===== config.mk =====
export PLATFORM = asap7
export DESIGN_NAME = data_memory_controller
export DESIGN_NICKNAME = d
export VERILOG_FILES = /design/src/rtl/data_memory_controller_pkg.sv /design/src/rtl/data_memory_controller_load_extender.sv /design/src/rtl/data_memory_controller.sv
export SDC_FILE = /design/constraint.sdc
export NUM_CORES = 2
export LEC_CHECK = 0
export BUFFER_PORTS_ARGS = -buffer_cell BUFx4_ASAP7_75t_R
export CORE_MARGIN = 2
export CORE_UTILIZATION = 30
export CORNER = WC
export CTS_CLUSTER_DIAMETER = 10
export DETAILED_ROUTE_END_ITERATION = 10
export GPL_TIMING_DRIVEN = 1
export SYNTH_ARGS = -nofsm -noshare
export SYNTH_HDL_FRONTEND = slang
export SYNTH_SLANG_ARGS = --single-unit

===== constraint.sdc =====
# times in ps, capacitances in fF
create_clock -name clk -period 14860 [get_ports clk]
set_input_delay 2229 -clock clk [delete_from_list [all_inputs] [get_ports clk]]
set_output_delay 2229 -clock clk [all_outputs]
set_load 2 [all_outputs]

===== src/rtl/data_memory_controller_pkg.sv =====
// Shared definitions for the MEM-stage data memory controller.
//   LS_BYTE / LS_HALF / LS_WORD : access size codes. The values match the
//                                 existing controls.sv defines.
//   state_t                     : two-state access FSM encoding.
//   lane_enable()               : byte lanes touched by a store.
//   replicate_store()           : store data copied onto every lane it may hit.
package data_memory_controller_pkg;

    localparam logic [1:0] LS_BYTE = 2'b00;
    localparam logic [1:0] LS_HALF = 2'b01;
    localparam logic [1:0] LS_WORD = 2'b10;

    typedef enum logic {
        ST_IDLE   = 1'b0,
        ST_ACCESS = 1'b1
    } state_t;

    // Type 2'b11 falls into the default branch, so it behaves as a word access.
    function automatic logic [3:0] lane_enable(input logic [1:0] ls_type,
                                               input logic [1:0] offset);
        case (ls_type)
            LS_BYTE: return 4'b0001 << offset;
            LS_HALF: return offset[1] ? 4'b1100 : 4'b0011;
            default: return 4'b1111;
        endcase
    endfunction

    // The data is replicated across lanes, so the lane enable alone decides
    // which bytes land. This avoids a shifter on the store path.
    function automatic logic [31:0] replicate_store(input logic [1:0]  ls_type,
                                                    input logic [31:0] data);
        case (ls_type)
            LS_BYTE: return {4{data[7:0]}};
            LS_HALF: return {2{data[15:0]}};
            default: return data;
        endcase
    endfunction

endpackage


===== src/rtl/data_memory_controller_load_extender.sv =====
// Combinational load formatter. It picks the addressed byte or halfword out of
// a raw little-endian memory word and sign- or zero-extends it to 32 bits.
//   raw_word    in  32 : word as read from memory
//   offset      in  2  : byte offset (mem_addr[1:0])
//   ls_type     in  2  : LS_BYTE / LS_HALF / LS_WORD (2'b11 acts as word)
//   is_unsigned in  1  : 1 = zero-extend, 0 = sign-extend
//   result      out 32 : extended load value
module load_extender
    import data_memory_controller_pkg::*;
(
    input  logic [31:0] raw_word,
    input  logic [1:0]  offset,
    input  logic [1:0]  ls_type,
    input  logic        is_unsigned,
    output logic [31:0] result
);

    logic [7:0]  byte_sel;
    logic [15:0] half_sel;

    always_comb begin
        byte_sel = raw_word[7:0];
        case (offset)
            2'd0: byte_sel = raw_word[7:0];
            2'd1: byte_sel = raw_word[15:8];
            2'd2: byte_sel = raw_word[23:16];
            2'd3: byte_sel = raw_word[31:24];
            default: byte_sel = raw_word[7:0];
        endcase
        // A halfword is selected by offset bit 1 only; bit 0 is ignored.
        half_sel = offset[1] ? raw_word[31:16] : raw_word[15:0];
    end

    always_comb begin
        result = raw_word;
        case (ls_type)
            LS_BYTE: result = {{24{~is_unsigned & byte_sel[7]}}, byte_sel};
            LS_HALF: result = {{16{~is_unsigned & half_sel[15]}}, half_sel};
            default: result = raw_word;
        endcase
    end

endmodule


===== src/rtl/data_memory_controller.sv =====
// Byte-addressable data memory with a two-cycle load/store controller for the
// MEM stage. A request raises stall during its first (IDLE) cycle. On the edge
// that ends the following ACCESS cycle, a store is committed or the addressed
// word is latched. The latched word is formatted combinationally from the
// current offset, type and signedness.
//   clk             in  1          : clock, rising edge
//   rstn            in  1          : asynchronous reset, active HIGH
//   mem_addr        in  ADDR_WIDTH : byte address (wraps modulo NUM_MEM_BYTES)
//   mem_write_data  in  DATA_WIDTH : store data
//   mem_read        in  1          : load request
//   mem_write       in  1          : store request (wins over mem_read)
//   load_store_type in  2          : LS_BYTE / LS_HALF / LS_WORD
//   load_unsigned   in  1          : zero-extend loads when 1
//   mem_read_data   out DATA_WIDTH : extended load result
//   mem1            out 32         : live view of memory word 1 (bytes 4..7)
//   stall           out 1          : pipeline freeze request
module data_memory_controller
    import data_memory_controller_pkg::*;
#(
    parameter int ADDR_WIDTH    = 32,
    parameter int DATA_WIDTH    = 32,
    parameter int NUM_MEM_BYTES = 256
) (
    input  logic                  clk,
    input  logic                  rstn,
    input  logic [ADDR_WIDTH-1:0] mem_addr,
    input  logic [DATA_WIDTH-1:0] mem_write_data,
    input  logic                  mem_read,
    input  logic                  mem_write,
    input  logic [1:0]            load_store_type,
    input  logic                  load_unsigned,
    output logic [DATA_WIDTH-1:0] mem_read_data,
    output logic [31:0]           mem1,
    output logic                  stall
);

    localparam int IDX_W      = $clog2(NUM_MEM_BYTES);
    localparam int NUM_WORDS  = NUM_MEM_BYTES / 4;
    localparam int WORD_IDX_W = IDX_W - 2;

    state_t                state_reg, state_next;
    logic [31:0]           mem_reg [NUM_WORDS];
    logic [31:0]           raw_word_reg;

    logic [WORD_IDX_W-1:0] word_idx;
    logic [1:0]            offset;
    logic                  request;
    logic                  stall_next;
    logic                  commit_write;
    logic                  commit_read;
    logic [3:0]            lane_en;
    logic [31:0]           store_data;
    logic [NUM_WORDS-1:0]  word_we;
    logic                  addr_unused;

    assign word_idx    = mem_addr[IDX_W-1:2];
    assign offset      = mem_addr[1:0];
    assign request     = mem_read | mem_write;
    assign lane_en     = lane_enable(load_store_type, offset);
    assign store_data  = replicate_store(load_store_type, mem_write_data[31:0]);
    // Address bits above the memory size are ignored, so accesses wrap.
    assign addr_unused = ^mem_addr[ADDR_WIDTH-1:IDX_W];

    always_comb begin
        state_next   = state_reg;
        stall_next   = 1'b0;
        commit_write = 1'b0;
        commit_read  = 1'b0;
        case (state_reg)
            ST_IDLE: begin
                if (request) begin
                    stall_next = 1'b1;
                    state_next = ST_ACCESS;
                end
            end
            ST_ACCESS: begin
                // The request must still be present here. If it was dropped,
                // the access is abandoned without side effects.
                state_next   = ST_IDLE;
                commit_write = mem_write;
                commit_read  = mem_read & ~mem_write;
            end
            default: state_next = ST_IDLE;
        endcase
    end

    // Reset is asynchronous, so mask stall as soon as reset is asserted. A
    // request that is still high must not freeze the pipeline during reset.
    assign stall = stall_next & ~rstn;

    always_ff @(posedge clk or posedge rstn) begin
        if (rstn) begin
            state_reg <= ST_IDLE;
        end else begin
            state_reg <= state_next;
        end
    end

    for (genvar gi = 0; gi < NUM_WORDS; gi++) begin : g_word_we
        assign word_we[gi] = commit_write && (word_idx == WORD_IDX_W'(gi));
    end

    always_ff @(posedge clk or posedge rstn) begin
        if (rstn) begin
            for (int w = 0; w < NUM_WORDS; w++) begin
                mem_reg[w] <= '0;
            end
        end else begin
            for (int w = 0; w < NUM_WORDS; w++) begin
                for (int l = 0; l < 4; l++) begin
                    if (word_we[w] && lane_en[l]) begin
                        mem_reg[w][8*l +: 8] <= store_data[8*l +: 8];
                    end
                end
            end
        end
    end

    always_ff @(posedge clk or posedge rstn) begin
        if (rstn) begin
            raw_word_reg <= '0;
        end else if (commit_read) begin
            raw_word_reg <= mem_reg[word_idx];
        end
    end

    assign mem1 = mem_reg[1];

    load_extender u_load_extender (
        .raw_word    (raw_word_reg),
        .offset      (offset),
        .ls_type     (load_store_type),
        .is_unsigned (load_unsigned),
        .result      (mem_read_data)
    );

endmodule


After elaboration in Yosys (flattened, before gate mapping)
Cells that the tools add are included.
{"block": "word_totals", "register_bits": 2081, "latch_bits": 0, "ramBits": 0, "romBits": 0, "input_bits": 71, "output_inout_bits": 65, "wordCells": 674, "memories": 0}
{"block": "classes", "addsub": 0, "mul": 0, "div_mod_pow": 0, "magnitude_cmp": 1, "eq_ne": 67, "n_shift": 1, "muxes": 14, "bitwise": 10, "n_reduce_logical": 323}
{"operator": "1-bit logical AND", "n": 320}
{"operator": "32-bit binary-select mux with 6-bit select", "n": 1}
{"operator": "6-bit == test (second input constant)", "n": 32}
{"operator": "32-bit one-hot mux with 2 select lines", "n": 2}
{"operator": "6-bit by 5-bit == test with 1-bit output (second input constant)", "n": 16}
{"operator": "32-bit two-way mux", "n": 2}
{"operator": "6-bit by 4-bit == test with 1-bit output (second input constant)", "n": 8}
{"operator": "8-bit one-hot mux with 4 select lines", "n": 1}
{"operator": "6-bit by 3-bit == test with 1-bit output (second input constant)", "n": 4}
{"operator": "16-bit two-way mux", "n": 1}
{"operator": "6-bit by 2-bit == test with 1-bit output (second input constant)", "n": 2}
{"operator": "4-bit one-hot mux with 2 select lines", "n": 1}
{"operator": "7-bit greater-or-equal comparator (second input constant)", "n": 1}
{"operator": "6-bit NOT with 7-bit output", "n": 1}
{"operator": "6-bit by 1-bit == test with 1-bit output (second input constant)", "n": 1}
{"operator": "6-bit zero test", "n": 1}
{"operator": "1-bit AND", "n": 4}
{"operator": "2-bit by 1-bit == test with 1-bit output (second input constant)", "n": 2}
{"operator": "2-bit == test (second input constant)", "n": 2}
{"operator": "2-bit zero test", "n": 2}
{"operator": "1-bit two-way mux", "n": 4}
{"operator": "4-bit two-way mux", "n": 1}
{"operator": "1-bit NOT", "n": 4}
{"operator": "1-bit by 2-bit << shifter with 4-bit output (first input constant)", "n": 1}
{"operator": "other kinds (2)", "n": 2}

Longest topological paths before layout
{"block": "depth", "depth_word": 4, "mapped_depth": 11, "mapped_depth_nobuf": 6}

By module
A second synthesis with hierarchy kept.
{"block": "unflattened", "hier_cells": 11398, "area_unflattened_um2": 1620.640}
{"module": "data_memory_controller", "instances": 1, "cells_each": 11308, "area_per_inst_um2": 1609.894, "seq_area_each_um2": 788.865}
{"module": "load_extender", "instances": 1, "cells_each": 90, "area_per_inst_um2": 10.745, "seq_area_each_um2": 0.000}

Worst setup path before layout
No wires, ideal clock.
{"block": "synth_timing", "kind": "input to output", "start": "input rstn", "end": "output stall", "t_arrival_ps": 13484.0, "required_time_ps": 12631.0, "setup_slack_ps": -853.0, "cell_stages": 2, "n_path_buf": 0, "cell_sequence": "INVx1 -> AND2x2"}
{"block": "synth_via", "elab_chain_cells": 2}
{"item": "from (decl)", "line": "data_memory_controller.sv:25", "source": "input logic rstn,"}
{"item": "1-bit NOT", "line": "data_memory_controller.sv:89", "source": "assign stall = stall_next & ~rstn;"}
{"item": "1-bit AND", "line": "data_memory_controller.sv:89"}
{"item": "to (decl)", "line": "data_memory_controller.sv:34", "source": "output logic stall"}
Every way passes these cells.

Worst setup path after layout
{"block": "layout_timing", "start": "input load_store_type[1]", "end": "output mem_read_data[12]"}
{"block": "layout_via", "elab_chain_cells": 2, "elab_cells_between_ends": 3, "classes_between": "eq/ne: 1; mux: 1; reduce/logical: 1"}
{"item": "from (decl)", "line": "data_memory_controller.sv:30", "source": "input logic [1:0] load_store_type,"}
{"item": "2-bit by 1-bit == test with 1-bit output or 2-bit zero test (tied branches)", "line": "data_memory_controller_load_extender.sv:36", "source": "case (ls_type)"}
{"item": "32-bit one-hot mux with 2 select lines *", "line": "data_memory_controller_load_extender.sv:36"}
{"item": "to (decl)", "line": "data_memory_controller.sv:32", "source": "output logic [DATA_WIDTH-1:0] mem_read_data,"}
Every way passes the cells marked *; elsewhere a longest branch is shown, timed or not.

==> impl_results.md <==
* Outcome: finished, final reports clean
* Worst-path clk slew at 21 ps
* Crit path time final at 5003 ps
* Slew Viols, Final at 0
* Antenna cell count at 0
* Post-synthesis sequential area ratio at 0.487
* First-pass detailed-route iteration total at 6
* Peak VDD IR at 0.107 mV
* Post_cts resized at 0
* Setup Skew at 14.7 ps
* Die area at 6000 µm²
* Fin Setup TNS at 0 ps
* Initial Util at 0.302
* Buffers on Ports at 111
* Layout cell share with drive strength beyond 1 at 0.269
* M2 Usage GRT at 0.212
* Rel. slew slack at 0.0139
* Utilization after layout at 0.327
* Synth Register Bits at 2081
* Synth top area share at 0.487
* Hold violation count in the final report at 0
* Yosys cell types at 38
* WP data required at 12631 ps
* Worst Setup Path Type: in2out
* Hold-fix buffers, CTS at 0
* Maximum root-to-sink buffer count at 4
* Worst Tran Pin Value at 316 ps
* PwrDens at 196 nW/µm²
* DP Wirelength at 29100 µm
* Core ar. at 5370 µm²
* H-tree levels at 4
* Io pins at 136
* Final net count at 12.9k
* CP most frequent cell: BUFx4
* First-pass GRT wire length at 64000 µm
* Residual DRC at 0
* Synth area leaders: DFFASRHQNx1 49%, NAND2x1 13%, OA21x2 11%
* Post-synth ARST share at 1.00
* M3 usage at 0.176
* Area Overhead vs Synth at 8.43%
* Final setup vio count at 0
* Cells after synthesis at 11.4k
* Largest stage delay on the critical path at 123 ps
* Die X at 77.5 µm
* GRT busiest layer: M2
* Post-CTS setup buffers at 0
* M4 GRT Util at 0.0255
* Final worst-path cycle share at 0.337
* Number of max-cap violations at 0
* RSZ-0062 raised after global routing: no
* GRT overflow at 0
* Pin count of the biggest net entering global routing at 85
* GRT Total Usage at 0.0869
* CTS tree: built
* Critical-path cell list: BUFx4 -> INVx1 -> BUFx2 -> AND3x1 -> AO221x1 -> BUFx4
* Crit start category: primary input
* Vias in the first global route at 95.0k
* Final estimated routing congestion in global placement at 0.588
* DR WL/cell at 3.30 µm
* Primary FF master, synth: DFFASRHQNx1
* Via count at 116k
* Clk sinks at 2081
* Hold Crit Class: reg2reg
* TritonCTS Buffers at 137
* DR iter-0 viols at 3494
* CP Capture Type: output port
* Height of the die at 77.5 µm
* Slowest CP cell: AND3x1
* Crit Path Max Fanout at 23
* Vias/cell at 8.42
* Syn. warnings at 1
* Syn Std Cell Area at 1620 µm²
* Critical path arrival at 2774 ps
* Syn_area_per_cell at 0.143 µm²
* Synth area leader: DFFASRHQNx1
* Leak pwr at 17.8 µW
* Drt total wl at 45400 µm
* Root buffer cell: BUFx16f
* Core Rows at 271
* Fmax at 0.200 GHz
* Max FFs per register at 2016
* Worst-Skew Late Latency at 163 ps
* Number of routed nets with antenna violations at 0
==> stage by stage <==
step                      setup slack, ps  instance area, µm²  power, µW  hold slack [ps]  instances
final                                9857                1760        344              102      13700
after global routing                 9858                1760        353              105      13700
after CTS                            9880                1760        344              102      13700
after detailed placement             9882                1680        213              102      13500
after global placement               9887                1680        212              101      13500
after floorplan                      4741                1710        214             98.9      13400
==> synthesized netlist by cell type (2+ instances only) <==
| library cell | count |
|---|---|
| AND2x2 | 75 |
| AND2x4 | 26 |
| AND3x1 | 133 |
| AND3x2 | 7 |
| AND3x4 | 2 |
| AND4x1 | 7 |
| AND4x2 | 9 |
| AND5x2 | 2 |
| AO21x1 | 1317 |
| AO221x1 | 9 |
| AO22x1 | 20 |
| AO32x1 | 22 |
| AO33x2 | 98 |
| AOI21x1 | 2 |
| BUFx12f | 3 |
| BUFx2 | 805 |
| BUFx3 | 229 |
| BUFx4f | 23 |
| BUFx6f | 16 |
| DFFASRHQNx1 | 2081 |
| INVx1 | 842 |
| INVx2 | 3 |
| INVx4 | 2 |
| NAND2x1 | 2335 |
| NAND2x2 | 12 |
| NOR2x1 | 523 |
| OA211x2 | 663 |
| OA21x2 | 1780 |
| OA22x2 | 6 |
| OA33x2 | 128 |
| OAI21x1 | 31 |
| OAI22x1 | 6 |
| OR2x2 | 73 |
| OR3x1 | 27 |
| OR4x1 | 2 |
| OR5x1 | 32 |
==> cell usage in the layout (no fill, tap or decap), types with 20 or more instances in the layout <==
cell / synthesis / final
BUFx4: 0 / 109
BUFx5: 0 / 65
AO21x2: 0 / 27
NOR2x1: 523 / 523
INVx1: 842 / 840
TIEHIx1: 1 / 2081
DFFASRHQNx1: 2081 / 2081
OAI21x1: 31 / 31
AO22x1: 20 / 20
BUFx8: 0 / 20
OR2x2: 73 / 73
NAND2x1: 2335 / 2335
AO33x2: 98 / 98
AO32x1: 22 / 22
AND2x2: 75 / 75
OA211x2: 663 / 663
OR3x1: 27 / 27
BUFx3: 229 / 57
OR5x1: 32 / 32
BUFx2: 805 / 99
OA33x2: 128 / 128
AO21x1: 1317 / 1290
BUFx24: 0 / 124
AND3x1: 133 / 133
OA21x2: 1780 / 1780
BUFx10: 0 / 21
AND2x4: 26 / 26
==> critical path, delay by kind of cell <==
kind                   cells  cell delay, ps
AND/OR/NAND/NOR            1             123
AO/OA/AOI/OAI              1             100
buffers and inverters      4             304
==> report_power, final <==
part	internal, µW	total [µW]	switching [µW]
Combinational	29.5	71.5	31.5
Sequential	125	139	8.62
Clock	82.3	133	49.6
==> layout make-up <==
cell class              instances  area (µm²)
multi-input cells            7347         710
repair buffers                329        32.4
well taps                     815        23.8
clock inverters                31        4.43
inverters                     848        37.5
flip-flops and latches       2081         789
clock buffers                 202        68.9
fillers                     24300        3610
tie cells                    2081        91.0
==> path summary, 6_finish.rpt <==
path | start | slack (ps) | end | cells past startpoint
max | load_store_type[1] | 9857 | mem_read_data[12] | 6
min | mem_reg[557]$_DFFE_PP0P_ | 102 | mem_reg[557]$_DFFE_PP0P_ | 2
max reg2reg | state_reg$_DFF_PP0_ | 14102 | mem_reg[1527]$_DFFE_PP0P_ | 7
min reg2reg | mem_reg[557]$_DFFE_PP0P_ | 102 | mem_reg[557]$_DFFE_PP0P_ | 2
max in group asynchronous | rstn | 12058 | mem_reg[1240]$_DFFE_PP0P_ | 7
min in group asynchronous | rstn | 2143 | mem_reg[499]$_DFFE_PP0P_ | 3
==> cell families (layout without fill, tap and decap cells) <==
group,after synthesis,in the layout,synth area share
and+or+nand+nor,3265,3265,0.179
AOI/OAI and AO/OA,4082,4082,0.259
buffers and inverters,1924,1410,0.0752
DFF,2081,2081,0.487
other,1,2081,0.0000270
==> per-layer routing <==
metal  part of all wire  wire, µm  vias up
M1                    -         -    38900
M2                 0.37     16700    68400
M3                 0.49     22100     7867
M4                 0.13      5790      471
M5                0.016       739        8
M6              0.00026        12        0
M7                    0         0        -
Power figures use the tool's default switching activity.
